==> config.mk <==
export PLATFORM = ihp-sg13g2
export DESIGN_NAME = wb_stage
export DESIGN_NICKNAME = d
export VERILOG_FILES = /design/src/rtl/wb_stage_pkg.sv /design/src/rtl/wb_stage_load_align.sv /design/src/rtl/wb_stage.sv
export SDC_FILE = /design/constraint.sdc
export NUM_CORES = 1
export LEC_CHECK = 0
export CAP_MARGIN = 20
export CELL_PAD_IN_SITES_DETAIL_PLACEMENT = 2
export CELL_PAD_IN_SITES_GLOBAL_PLACEMENT = 2
export CORE_ASPECT_RATIO = 1.4
export CORE_UTILIZATION = 41
export CTS_BUF_LIST = sg13g2_buf_8
export DETAILED_ROUTE_END_ITERATION = 10
export DONT_BUFFER_PORTS = 1
export GPL_TIMING_DRIVEN = 0
export PLACE_DENSITY = 0.79
export SLEW_MARGIN = 10
export SYNTH_ARGS = -nofsm -noshare
export SYNTH_HDL_FRONTEND = slang
export SYNTH_HIERARCHICAL = 1
export SYNTH_SLANG_ARGS = --single-unit
==> constraint.sdc <==
create_clock -name clk -period 1.2 [get_ports clk]
set_input_delay 0.18 -clock clk [delete_from_list [all_inputs] [get_ports clk]]
set_output_delay 0.18 -clock clk [all_outputs]
set_load 0.02 [all_outputs]
==> src/rtl/wb_stage_pkg.sv <==
// Shared writeback-stage types: result-select enum and RISC-V load funct3 encodings.
package wb_stage_pkg;

    typedef enum logic [1:0] {
        WB_ALU = 2'd0,
        WB_MEM = 2'd1,
        WB_PC4 = 2'd2,
        WB_CSR = 2'd3
    } wb_sel_e;

    localparam logic [2:0] F3_LB  = 3'b000;
    localparam logic [2:0] F3_LH  = 3'b001;
    localparam logic [2:0] F3_LW  = 3'b010;
    localparam logic [2:0] F3_LBU = 3'b100;
    localparam logic [2:0] F3_LHU = 3'b101;

endpackage

==> src/rtl/wb_stage_load_align.sv <==
// Combinational load formatter: picks byte/half by offset and sign- or zero-extends.
module load_align
    import wb_stage_pkg::*;
#(
    parameter int XLEN = 32
) (
    input  logic [2:0]      funct3,
    input  logic [1:0]      addr_lo,
    input  logic [XLEN-1:0] rdata,
    output logic [XLEN-1:0] data
);

    logic [7:0]  byte_sel;
    logic [15:0] half_sel;

    always_comb begin
        byte_sel = rdata[7:0];
        case (addr_lo)
            2'd0: byte_sel = rdata[7:0];
            2'd1: byte_sel = rdata[15:8];
            2'd2: byte_sel = rdata[23:16];
            2'd3: byte_sel = rdata[31:24];
            default: byte_sel = rdata[7:0];
        endcase
        half_sel = addr_lo[1] ? rdata[31:16] : rdata[15:0];
    end

    // Reserved encodings (011/110/111) fall through to the full-word path.
    always_comb begin
        data = rdata;
        case (funct3)
            F3_LB:   data = {{(XLEN-8){byte_sel[7]}}, byte_sel};
            F3_LBU:  data = {{(XLEN-8){1'b0}}, byte_sel};
            F3_LH:   data = {{(XLEN-16){half_sel[15]}}, half_sel};
            F3_LHU:  data = {{(XLEN-16){1'b0}}, half_sel};
            default: data = rdata;
        endcase
    end

endmodule

==> src/rtl/wb_stage.sv <==
// MEM/WB pipeline register and writeback mux with register-file write and bypass ports.
// Optional retired-instruction counter enabled by defining WB_RETIRE_CNT_EN.
module wb_stage
    import wb_stage_pkg::*;
#(
    parameter int XLEN  = 32,
    parameter int RET_W = 64
) (
    input  logic            clk,
    input  logic            rst_n,
    input  logic            m_valid,
    input  logic            m_rd_we,
    input  logic [4:0]      m_rd,
    input  logic [1:0]      m_wb_sel,
    input  logic [2:0]      m_funct3,
    input  logic [1:0]      m_addr_lo,
    input  logic [XLEN-1:0] m_alu_res,
    input  logic [XLEN-1:0] m_mem_rdata,
    input  logic [XLEN-1:0] m_pc4,
    input  logic [XLEN-1:0] m_csr_rdata,
    input  logic            stall,
    input  logic            flush,
    output logic            rf_we,
    output logic [4:0]      rf_wr,
    output logic [XLEN-1:0] rf_wd,
    output logic            fwd_valid,
    output logic [4:0]      fwd_rd,
    output logic [XLEN-1:0] fwd_data,
    output logic            retire
`ifdef WB_RETIRE_CNT_EN
    ,
    output logic [RET_W-1:0] instret
`endif
);

    if (RET_W < 1) begin : g_ret_w_check
        $error("wb_stage: RET_W must be at least 1");
    end

    logic            valid_q;
    logic            rd_we_q;
    logic [4:0]      rd_q;
    wb_sel_e         wb_sel_q;
    logic [2:0]      funct3_q;
    logic [1:0]      addr_lo_q;
    logic [XLEN-1:0] alu_res_q;
    logic [XLEN-1:0] mem_rdata_q;
    logic [XLEN-1:0] pc4_q;
    logic [XLEN-1:0] csr_rdata_q;
    logic [XLEN-1:0] load_data;

    // Flush only kills valid; the payload fields may stay stale because nothing
    // downstream looks at them without valid_q.
    always_ff @(posedge clk or negedge rst_n) begin
        if (!rst_n) begin
            valid_q     <= 1'b0;
            rd_we_q     <= 1'b0;
            rd_q        <= '0;
            wb_sel_q    <= WB_ALU;
            funct3_q    <= '0;
            addr_lo_q   <= '0;
            alu_res_q   <= '0;
            mem_rdata_q <= '0;
            pc4_q       <= '0;
            csr_rdata_q <= '0;
        end else if (flush) begin
            valid_q     <= 1'b0;
        end else if (!stall) begin
            valid_q     <= m_valid;
            rd_we_q     <= m_rd_we;
            rd_q        <= m_rd;
            wb_sel_q    <= wb_sel_e'(m_wb_sel);
            funct3_q    <= m_funct3;
            addr_lo_q   <= m_addr_lo;
            alu_res_q   <= m_alu_res;
            mem_rdata_q <= m_mem_rdata;
            pc4_q       <= m_pc4;
            csr_rdata_q <= m_csr_rdata;
        end
    end

    load_align #(.XLEN(XLEN)) u_load_align (
        .funct3  (funct3_q),
        .addr_lo (addr_lo_q),
        .rdata   (mem_rdata_q),
        .data    (load_data)
    );

    always_comb begin
        rf_wd = alu_res_q;
        case (wb_sel_q)
            WB_ALU:  rf_wd = alu_res_q;
            WB_MEM:  rf_wd = load_data;
            WB_PC4:  rf_wd = pc4_q;
            WB_CSR:  rf_wd = csr_rdata_q;
            default: rf_wd = alu_res_q;
        endcase
    end

    // A stalled instruction is held for another cycle, so it must not write or retire yet.
    assign rf_we     = valid_q & rd_we_q & (rd_q != 5'd0) & ~stall;
    assign rf_wr     = rd_q;
    assign retire    = valid_q & ~stall;
    assign fwd_valid = rf_we;
    assign fwd_rd    = rf_wr;
    assign fwd_data  = rf_wd;

`ifdef WB_RETIRE_CNT_EN
    always_ff @(posedge clk or negedge rst_n) begin
        if (!rst_n)
            instret <= '0;
        else if (retire)
            instret <= instret + RET_W'(1);
    end
`endif

endmodule
==> flow_summary.toml, run 1 <==
[routing]
routed_wl_um = 36900
metal4RoutedLength_um = 418
detailed_route_vias_per_instance = 6.83
detailedRoute.firstPassIterationCount = 4
metal2_length_um = 21800
starting_drt_drc_count = 227
route.vias.total = 5083
wl_per_cell_um = 49.6
metal3_length_um = 14700
top_layer_used = "Metal4"
route.antenna.remaining_nets = 0
route.detailed.drc = 0

[power]
p_leak_nw = 1040
power_per_cell_area_nw_per_um2 = 893
power.total_mw = 15.9
ir_drop_mv = 10.0

[placement]
place.detailed.instances = 520
place.detailed.hpwl_um = 24700
worst_setup_slack_before_clock_tree_synthesis_ps = -675
placed_area_um2 = 13300
port_buffers = 0
gp_congestion = 0.547

[sta]
finalHoldViolations = 3
finalHoldWorstSlack_ps = -10.2
timing.clock.skew_ps = 0
worst_slew_margin_rel_pct = 87.2
slew_violations = 0
min_period_over_period_pct = 158
drv_fanout = 1
fin_setup_tns_ps = -34900
final_critical_path_setup_slack_ps = -691
clock.fmax_mhz = 529
rsz0062_at_grt = "yes"
worstMarginPinSlew_ps = 321
layout_min_cycle_time_ps = 1890
finalSetupViolations = 64

[critical_path]
worst-endpoint-arrival_ps = 1710
setup.worst_path.start_class = "flop"
path_cells = "buf_8 -> mux4_1 -> nand3b_1 -> buf_4 -> nand3_1 -> mux4_1 -> buf_8"
crit_slowest_cell = "mux4_1"
path_max_fanout = 7
crit_path_end_kind = "output pin"
worst_ep_required_time_ps = 1020
setup.worst_path.class = "flop to output pin"
slowest_delay_ps = 340
r2r.worst_path.cells = 4

[synthesis]
yosys_register_bits = 142
synth.cell_area_um2 = 13000
post_synth_inst_count = 490
synthesis.nets = 636
post-synth-top-area-fraction_pct = 53.4
yosys_warnings = 4
cell_types_with_the_largest_area_share_after_synthesis = "dfrbpq_1 (53%), mux2_1 (20%), mux4_1 (9.9%)"
post_synth.cell_area_avg_um2 = 26.6
netlist.top_cell.by_area = "dfrbpq_1"
yosysSeqAreaShare_pct = 53.4
yosysUniqueCellTypes = 27

[global_route]
grt_pass1_wl_um = 50200
first_global_vias = 5550
antenna_found_initial = 0
grt_util_all_layers_pct = 10.2
grt.overflow.total = 0
pin_count_of_the_biggest_net_entering_global_routing = 143

[finish]
design_area_um2 = 17800
utilization_pct = 57.0
area_growth_pct = 36.6
number_of_antenna_repair_diodes = 0
layout.nets = 878
instances_no_fill = 744
ratio_of_cells_with_drive_above_1_in_the_final_layout_pct = 20.7

[die]
placeableCoreArea_um2 = 31200
dieArea_um2 = 45700
tap_cells = 0
placementRows = 55
start_util_pct = 41.7
io-pin-count = 223
floorplan.die.height_um = 246
chipWidth_um = 186

[clock_network]
cts_max_level = 5
worstSkewPairLatency_ps = 300
total_cts_buffers = 49
max-clock-path-buffers = 3
cts_root_buffer = "buf_8"
cts.clk_slew.worst_paths_ps = 30
cts_tree = "done"
cts.sink_count = 142

[outcome]
failed_checks = "hold timing, fanout limit, setup timing"
run_status = "complete, but fails checks"

[min_path]
hold_path_class = "primary input to async pin"

[flow_run]
drv.max_cap_violation_count = 0
Yosys cell counts, drive strengths merged:
cell type,count
mux4,34
nor2,7
nand2,8
nand3,10
nand2b,9
a21o,16
mux2,148
buf,74
nor2b,3
nor4,1
dfrbpq,142
inv,2
nor3,1
a21oi,2
nand3b,2
a22oi,21
and2,1
o21ai,9
cell usage in the layout, fill, tap and decap left out, types with 10 or more instances in the layout:
master | netlist | layout
mux2_1 | 147 | 147
dlygate4sd3_1 | 0 | 139
dfrbpq_1 | 142 | 135
buf_8 | 11 | 99
buf_1 | 43 | 42
mux4_1 | 34 | 34
a22oi_1 | 21 | 21
a21o_1 | 16 | 16
inv_1 | 1 | 15
buf_16 | 11 | 15
buf_2 | 6 | 10
nand3_1 | 10 | 10
power by group:
| group | internal (mW) | switching [mW] |
|---|---|---|
| registers | 7.16 | 0.366 |
| logic | 2.17 | 1.58 |
| clock network | 3.02 | 1.60 |
critical path, delay by kind of cell (launching register included):
family,cells,cell delay [ps]
muxes,2,570
buffers and inverters,3,340
DFF,1,240
and+or+nand+nor,2,260
cells by family after synthesis:
kind of cell / after synthesis / share of synthesized area, %
simple gates: 42 / 2.91
buf+inv: 76 / 9.06
compound gates: 48 / 4.07
flops: 142 / 53.4
mux: 182 / 30.6
metal layers:
| layer | GRT usage (%) | vias to the layer above |
|---|---|---|
| Metal1 | - | 2429 |
| Metal2 | 27.2 | 2601 |
| Metal4 | 0.0854 | 0 |
| Metal5 | 0 | - |
| Metal3 | 14.8 | 53 |
final timing paths:
kind                                           from                    endpoint  slack [ps]
hold reg to reg                pc4_q[1]$_DFFE_PN0P_        pc4_q[1]$_DFFE_PN0P_         320
hold / removal                                rst_n       pc4_q[13]$_DFFE_PN0P_         -10
setup reg to reg            wb_sel_q[1]$_DFFE_PN0P_     wb_sel_q[1]$_DFFE_PN0P_         200
setup / recovery           addr_lo_q[1]$_DFFE_PN0P_                   rf_wd[15]        -690
max in group asynchronous                     rst_n         valid_q$_DFFE_PN0P_        1110
min in group clk                     m_csr_rdata[9]  csr_rdata_q[9]$_DFFE_PN0P_          30
flip-flops by register name, indices dropped and copies added (netlist names):
register / cells
addr_lo_q: 2
alu_res_q: 32
csr_rdata_q: 32
funct3_q: 3
fwd_rd: 5
mem_rdata_q: 32
pc4_q: 32
rd_we_q: 1
valid_q: 1
wb_sel_q: 2
what timing repair did:
item,4_1_cts,5_1_grt
hold buffers,120,19
setup buffers,12,12
hold endpoints to repair,124,19
gates resized for setup,66,27
pin swaps,12,14
endpoints found under the setup margin,130,65
cell type report:
type | instances | area [um2]
Buffer | 73 | 1750
Clock buffer | 49 | 1160
Clock inverter | 14 | 76.2
Fill cell | 1582 | 13400
Inverter | 2 | 16.3
Multi-Input combinational cell | 272 | 4930
Sequential cell | 142 | 6970
Timing Repair Buffer | 192 | 2910
Power figures use the tool's default switching activity.
==> run 2: changes to the inputs <==
--- a/config.mk
+++ b/config.mk
@@ -15,6 +15,7 @@
 export DONT_BUFFER_PORTS = 1
 export GPL_TIMING_DRIVEN = 0
 export PLACE_DENSITY = 0.79
+export RECOVER_POWER = 50
 export SLEW_MARGIN = 10
 export SYNTH_ARGS = -nofsm -noshare
 export SYNTH_HDL_FRONTEND = slang
==> run 2 against run 1 <==
  * The flow still finishes with violations (hold timing, fanout limit, setup timing)
  * Total power about the same
  * Die area unchanged
  * Flip-flop and latch count unchanged
  * Combinational power about the same
  * Final cell count unchanged
  * Highest routed layer unchanged
==> flow_summary.toml, run 2 (synthesis results as in run 1) <==
[outcome]
run_status = "complete, but fails checks"
failed_checks = "hold timing, fanout limit, setup timing"

[routing]
route.detailed.drc = 0
route.vias.total = 5079
routed_wl_um = 36900
detailedRoute.firstPassIterationCount = 4
top_layer_used = "Metal4"
metal2_length_um = 21700
metal3_length_um = 14700
wl_per_cell_um = 49.6
starting_drt_drc_count = 232
detailed_route_vias_per_instance = 6.83
metal4RoutedLength_um = 454
route.antenna.remaining_nets = 0

[sta]
clock.fmax_mhz = 529
final_critical_path_setup_slack_ps = -692
finalHoldViolations = 9
layout_min_cycle_time_ps = 1890
finalHoldWorstSlack_ps = -12.1
worstMarginPinSlew_ps = 319
rsz0062_at_grt = "yes"
timing.clock.skew_ps = 0
finalSetupViolations = 128
min_period_over_period_pct = 158
worst_slew_margin_rel_pct = 87.3
drv_fanout = 1
slew_violations = 0

[critical_path]
crit_path_end_kind = "output pin"
setup.worst_path.class = "flop to output pin"
worst_ep_required_time_ps = 1020
path_max_fanout = 7
worst-endpoint-arrival_ps = 1710
setup.worst_path.start_class = "flop"

[clock_network]
cts_tree = "done"
cts.clk_slew.worst_paths_ps = 30
total_cts_buffers = 49
cts_root_buffer = "buf_8"
cts_max_level = 5
worstSkewPairLatency_ps = 300
cts.sink_count = 142
max-clock-path-buffers = 3

[global_route]
antenna_found_initial = 0
pin_count_of_the_biggest_net_entering_global_routing = 143
grt_pass1_wl_um = 50200
grt_util_all_layers_pct = 10.2
grt.overflow.total = 0
first_global_vias = 5550

[power]
p_seq_share_pct = 47.3
ir_drop_mv = 10.0
comb_power_share_pct = 23.6
p_leak_nw = 1040
cell_internal_pwr_mw = 12.4
power.total_mw = 15.9
switching_power_mw = 3.55
power_per_cell_area_nw_per_um2 = 894
power_frac_clock_pct = 29.1
netSwitchingFraction_pct = 22.3

[die]
dieArea_um2 = 45700
tap_cells = 0
start_util_pct = 41.7
placeableCoreArea_um2 = 31200
placementRows = 55
floorplan.die.height_um = 246
io-pin-count = 223
chipWidth_um = 186

[placement]
place.detailed.hpwl_um = 24700
gp_congestion = 0.547
port_buffers = 0

[finish]
final_cell_mix = "mux2_1 (147), dlygate4sd3_1 (139), dfrbpq_1 (135)"
ratio_of_cells_with_drive_above_1_in_the_final_layout_pct = 20.6
number_of_antenna_repair_diodes = 0
layout.nets = 878
mostFrequentLayoutCell = "mux2_1"
area_growth_pct = 36.5

[flow_run]
drv.max_cap_violation_count = 0

[min_path]
hold_path_class = "primary input to async pin"
run 2: cell count changes in the layout (fill, tap and decap cells not counted):
cell	previous run	this run
buf_1	42	43
buf_8	99	98
run 2: area by class of cell:
class,count,area [um2]
timing repair buffer,192,2910
buffer,73,1730
fill,1582,13400
multi-input combinational,272,4930
sequential,142,6970
inverter,2,16.3
clock inverter,14,76.2
clock buffer,49,1160
run 2: final timing paths:
check	cells past startpoint	slack, ps	startpoint	to
max in group asynchronous	0	1120	rst_n	valid_q$_DFFE_PN0P_
min in group clk	1	20	m_csr_rdata[9]	csr_rdata_q[9]$_DFFE_PN0P_
min	0	-10	rst_n	csr_rdata_q[17]$_DFFE_PN0P_
max	7	-690	addr_lo_q[1]$_DFFE_PN0P_	rf_wd[15]
min reg2reg	1	320	pc4_q[1]$_DFFE_PN0P_	pc4_q[1]$_DFFE_PN0P_
max reg2reg	4	200	wb_sel_q[1]$_DFFE_PN0P_	wb_sel_q[1]$_DFFE_PN0P_
run 2: layer usage:
metal | track usage [%] | vias up
Metal2 | 27.2 | 2600
Metal5 | 0 | -
Metal1 | - | 2427
Metal3 | 14.8 | 52
Metal4 | 0.0854 | 0
run 2: critical path, cell delays in order, from the launching register on:
cell and delay (ps):
dfrbpq_2 240, buf_8 100, mux4_1 230, nand3b_1 60, buf_4 120, nand3_1 200, mux4_1 340, buf_8 120
run 2: timing repair:
item / 4_1_cts / 5_1_grt
hold buffers: 120 / 19
pin swaps: 12 / 14
endpoints found under the setup margin: 130 / 65
setup buffers: 12 / 12
cloned: 0 / 0
resized for setup: 66 / 27
hold endpoints to repair: 124 / 19
run 2: metrics by stage:
stage                     setup slack, ps  setup TNS, ps  instance area, um2  util [%]  std cells
after global routing                 -764         -50600               17800      57.0        744
final                                -692         -40720               17800      57.0        744
after CTS                            -699         -35310               17100      54.8        715
after global placement               -287          -9830               13100      42.0        490
after floorplan                      -100          -1590               13100         -        490
after detailed placement             -675         -70430               13300      42.7        520
run 2: power groups by stage:
stage	registers, mW	clock network, mW	logic, mW
2_1_floorplan	7.39	0	2.17
6_report	7.53	4.63	3.75
3_5_place_dp	7.54	0	2.68
3_3_place_gp	7.51	0	2.57
5_1_grt	7.58	4.86	3.94
4_1_cts	7.51	4.61	3.38
==> run 3: changes to the inputs <==
--- a/config.mk
+++ b/config.mk
@@ -5,11 +5,12 @@
 export SDC_FILE = /design/constraint.sdc
 export NUM_CORES = 1
 export LEC_CHECK = 0
+export ABC_AREA = 1
 export CAP_MARGIN = 20
 export CELL_PAD_IN_SITES_DETAIL_PLACEMENT = 2
 export CELL_PAD_IN_SITES_GLOBAL_PLACEMENT = 2
 export CORE_ASPECT_RATIO = 1.4
-export CORE_UTILIZATION = 41
+export CORE_UTILIZATION = 36
 export CTS_BUF_LIST = sg13g2_buf_8
 export DETAILED_ROUTE_END_ITERATION = 10
 export DONT_BUFFER_PORTS = 1
==> run 3 against run 2 <==
  * The run still ends with hold timing, fanout limit, setup timing unresolved
  * Area after synthesis rose by 16%
  * Total power fell by 0.36%
  * Critical path depth rose by 5
  * Via count rose by 54%
  * Die area rose by 27%
  * Final cell count rose by 79%
  * Routed wire length rose by 35%
  * Clock power rose by 3%
  * Synthesized cell count rose by 110%
  * Cell area rose by 14%
  * Critical path type unchanged
  * Critical endpoint is now rf_wd[27]
==> flow_summary.toml, run 3 <==
[outcome]
run_status = "complete, but fails checks"
failed_checks = "hold timing, fanout limit, setup timing"

[synthesis]
synth_flop_cell = "dfrbpq_1"
yosysSeqAreaShare_pct = 46.0
synthesis.nets = 1174
cell_types_with_the_largest_area_share_after_synthesis = "dfrbpq_1 (46%), nand2_1 (10%), o21ai_1 (8.9%)"
synth.cell_area_um2 = 15100
post_synth_inst_count = 1028
dominant_combinational_cell_family_by_area_after_synthesis = "simple AND/OR/NAND/NOR gates"
yosys-mux-area-fraction_pct = 0
yosys_register_bits = 142
synth_xor_area_share_pct = 0
yosys.cell_count.top_type = "nand2_1"
yosys_warnings = 4
synth_simple_gate_area_share_pct = 29.0
synth-compound-area-share_pct = 9.11
commonest_cells_post_synth = "nand2_1 (212), inv_1 (153), o21ai_1 (149)"
netlist.top_cell.by_area = "dfrbpq_1"
post_synth.cell_area_avg_um2 = 14.7
yosysUniqueCellTypes = 19
post-synth-top-area-fraction_pct = 46.0

[routing]
routed_wl_um = 49700
starting_drt_drc_count = 444
detailedRoute.firstPassIterationCount = 4
wl_per_cell_um = 37.4
detailed_route_vias_per_instance = 5.88
route.antenna.remaining_nets = 0
metal4RoutedLength_um = 1560
route.vias.total = 7817
metal3_length_um = 20000
route.detailed.drc = 0
metal2_length_um = 28200

[min_path]
hold_path_class = "primary input to async pin"

[critical_path]
setup.worst_path.start_class = "flop"
setup.worst_path.class = "flop to output pin"
worst_ep_required_time_ps = 1020
critical_path.reg2reg.startpoint = "valid_q$_DFFE_PN0P_"
r2r_endpoint = "valid_q$_DFFE_PN0P_"
worst-endpoint-arrival_ps = 1710
path_max_fanout = 7
r2r.worst_path.cells = 4
crit_path_end_kind = "output pin"
reg2reg_slack_ps = 300

[global_route]
grt_pass1_wl_um = 70600
antenna_found_initial = 0
grt_util_all_layers_pct = 11.2
first_global_vias = 8402
grt.overflow.total = 0
pin_count_of_the_biggest_net_entering_global_routing = 143

[power]
power_per_cell_area_nw_per_um2 = 781
power.total_mw = 15.8
ir_drop_mv = 9.88
p_leak_nw = 1470

[finish]
layout.nets = 1463
mostFrequentLayoutCell = "nand2_1"
design_area_um2 = 20300
nFillCells = 2588
ratio_of_cells_with_drive_above_1_in_the_final_layout_pct = 29.1
area_growth_pct = 34.1
utilization_pct = 49.3
final_cell_mix = "nand2_1 (194), inv_1 (163), o21ai_1 (149)"
instances_no_fill = 1329
number_of_antenna_repair_diodes = 0

[sta]
worst_slew_margin_rel_pct = 78.3
finalHoldWorstSlack_ps = -7.48
slew_violations = 0
worstMarginPinSlew_ps = 543
min_period_over_period_pct = 157
fin_setup_tns_ps = -44980
finalSetupViolations = 150
drv_fanout = 1
rsz0062_at_grt = "yes"
clock.fmax_mhz = 530
layout_min_cycle_time_ps = 1890
final_critical_path_setup_slack_ps = -686
timing.clock.skew_ps = 0
finalHoldViolations = 4

[placement]
gp_congestion = 0.538
place.detailed.hpwl_um = 33300
port_buffers = 0
place.detailed.instances = 1081
worst_setup_slack_before_clock_tree_synthesis_ps = -527
placed_area_um2 = 15900

[clock_network]
worstSkewPairLatency_ps = 310
total_cts_buffers = 49
cts_tree = "done"
cts.clk_slew.worst_paths_ps = 30
cts_max_level = 5
max-clock-path-buffers = 3
cts.sink_count = 142
cts_root_buffer = "buf_8"

[die]
start_util_pct = 36.8
placementRows = 63
dieArea_um2 = 57800
io-pin-count = 223
chipWidth_um = 208
floorplan.die.height_um = 278
placeableCoreArea_um2 = 41200
tap_cells = 0

[flow_run]
drv.max_cap_violation_count = 0
[run 3: changes by cell type in the layout (fill, tap and decap cells not counted), sizes merged, moves of 21 or more]
cell   previous run  this run
a22oi            21         0
buf             175       239
inv              16       169
mux2            148         0
mux4             34         0
nand2             8       245
nand3            10        35
nor2              7       137
nor2b             3        33
nor3              1        33
o21ai             9       149
[run 3: final cells by class]
class	instances	area (um2)	share of cell area, %
timing repair buffer	239	3340	16.4
clock buffer	49	1160	5.69
inverter	155	884	4.35
clock inverter	14	76.2	0.375
buffer	93	2000	9.86
sequential	142	6970	34.3
multi-input combinational	637	5880	29.0
[run 3: worst max-delay path by stage]
stage               depth (start not counted)  slack, ps                startpoint   endpoint
finish                                     12       -690  addr_lo_q[1]$_DFFE_PN0P_  rf_wd[27]
global route                               12       -790  addr_lo_q[1]$_DFFE_PN0P_  rf_wd[29]
CTS                                        12       -650  addr_lo_q[1]$_DFFE_PN0P_  rf_wd[27]
detailed placement                         12       -530   funct3_q[1]$_DFFE_PN0P_  rf_wd[27]
global placement                            9       -390  addr_lo_q[0]$_DFFE_PN0P_   rf_wd[0]
floorplan                                  10         -2   funct3_q[1]$_DFFE_PN0P_  rf_wd[16]
[run 3: layer usage]
metal / part of all wire, % / vias to the layer above / GRT usage [%]
Metal1: - / 3829 / -
Metal2: 57 / 3796 / 29.6
Metal3: 40 / 190 / 16.0
Metal4: 3.1 / 2 / 0.345
Metal5: 0.0020 / - / 0
[run 3: critical path, cell delays in order, from the launching register on]
cell      delay [ps]
dfrbpq_2         230
inv_4             50
nand2_2           50
nand3_1          140
nand4_1           80
buf_4            120
buf_8             80
buf_16            70
nand3_1          110
nor2b_2          120
nor2_2            80
nand2_2          140
buf_8            120
[run 3: cell families (layout without fill, tap and decap cells)]
group | after synthesis | count (layout)
AND/OR/NAND/NOR | 485 | 485
AO/OA/AOI/OAI | 152 | 152
buffers and inverters | 249 | 550
flip-flops | 142 | 142
[run 3: what timing repair did]
action                                  CTS  global route
hold buffers                            142             0
hold endpoints to repair                141             0
pin swaps                                33            34
resized for setup                        70            38
endpoints found under the setup margin   81           120
setup buffers                            29            17
[run 3: power breakdown]
group	total, mW	switching, mW	internal [mW]
Clock	4.75	1.72	3.02
Combinational	3.78	1.93	1.85
Sequential	7.32	0.232	7.09
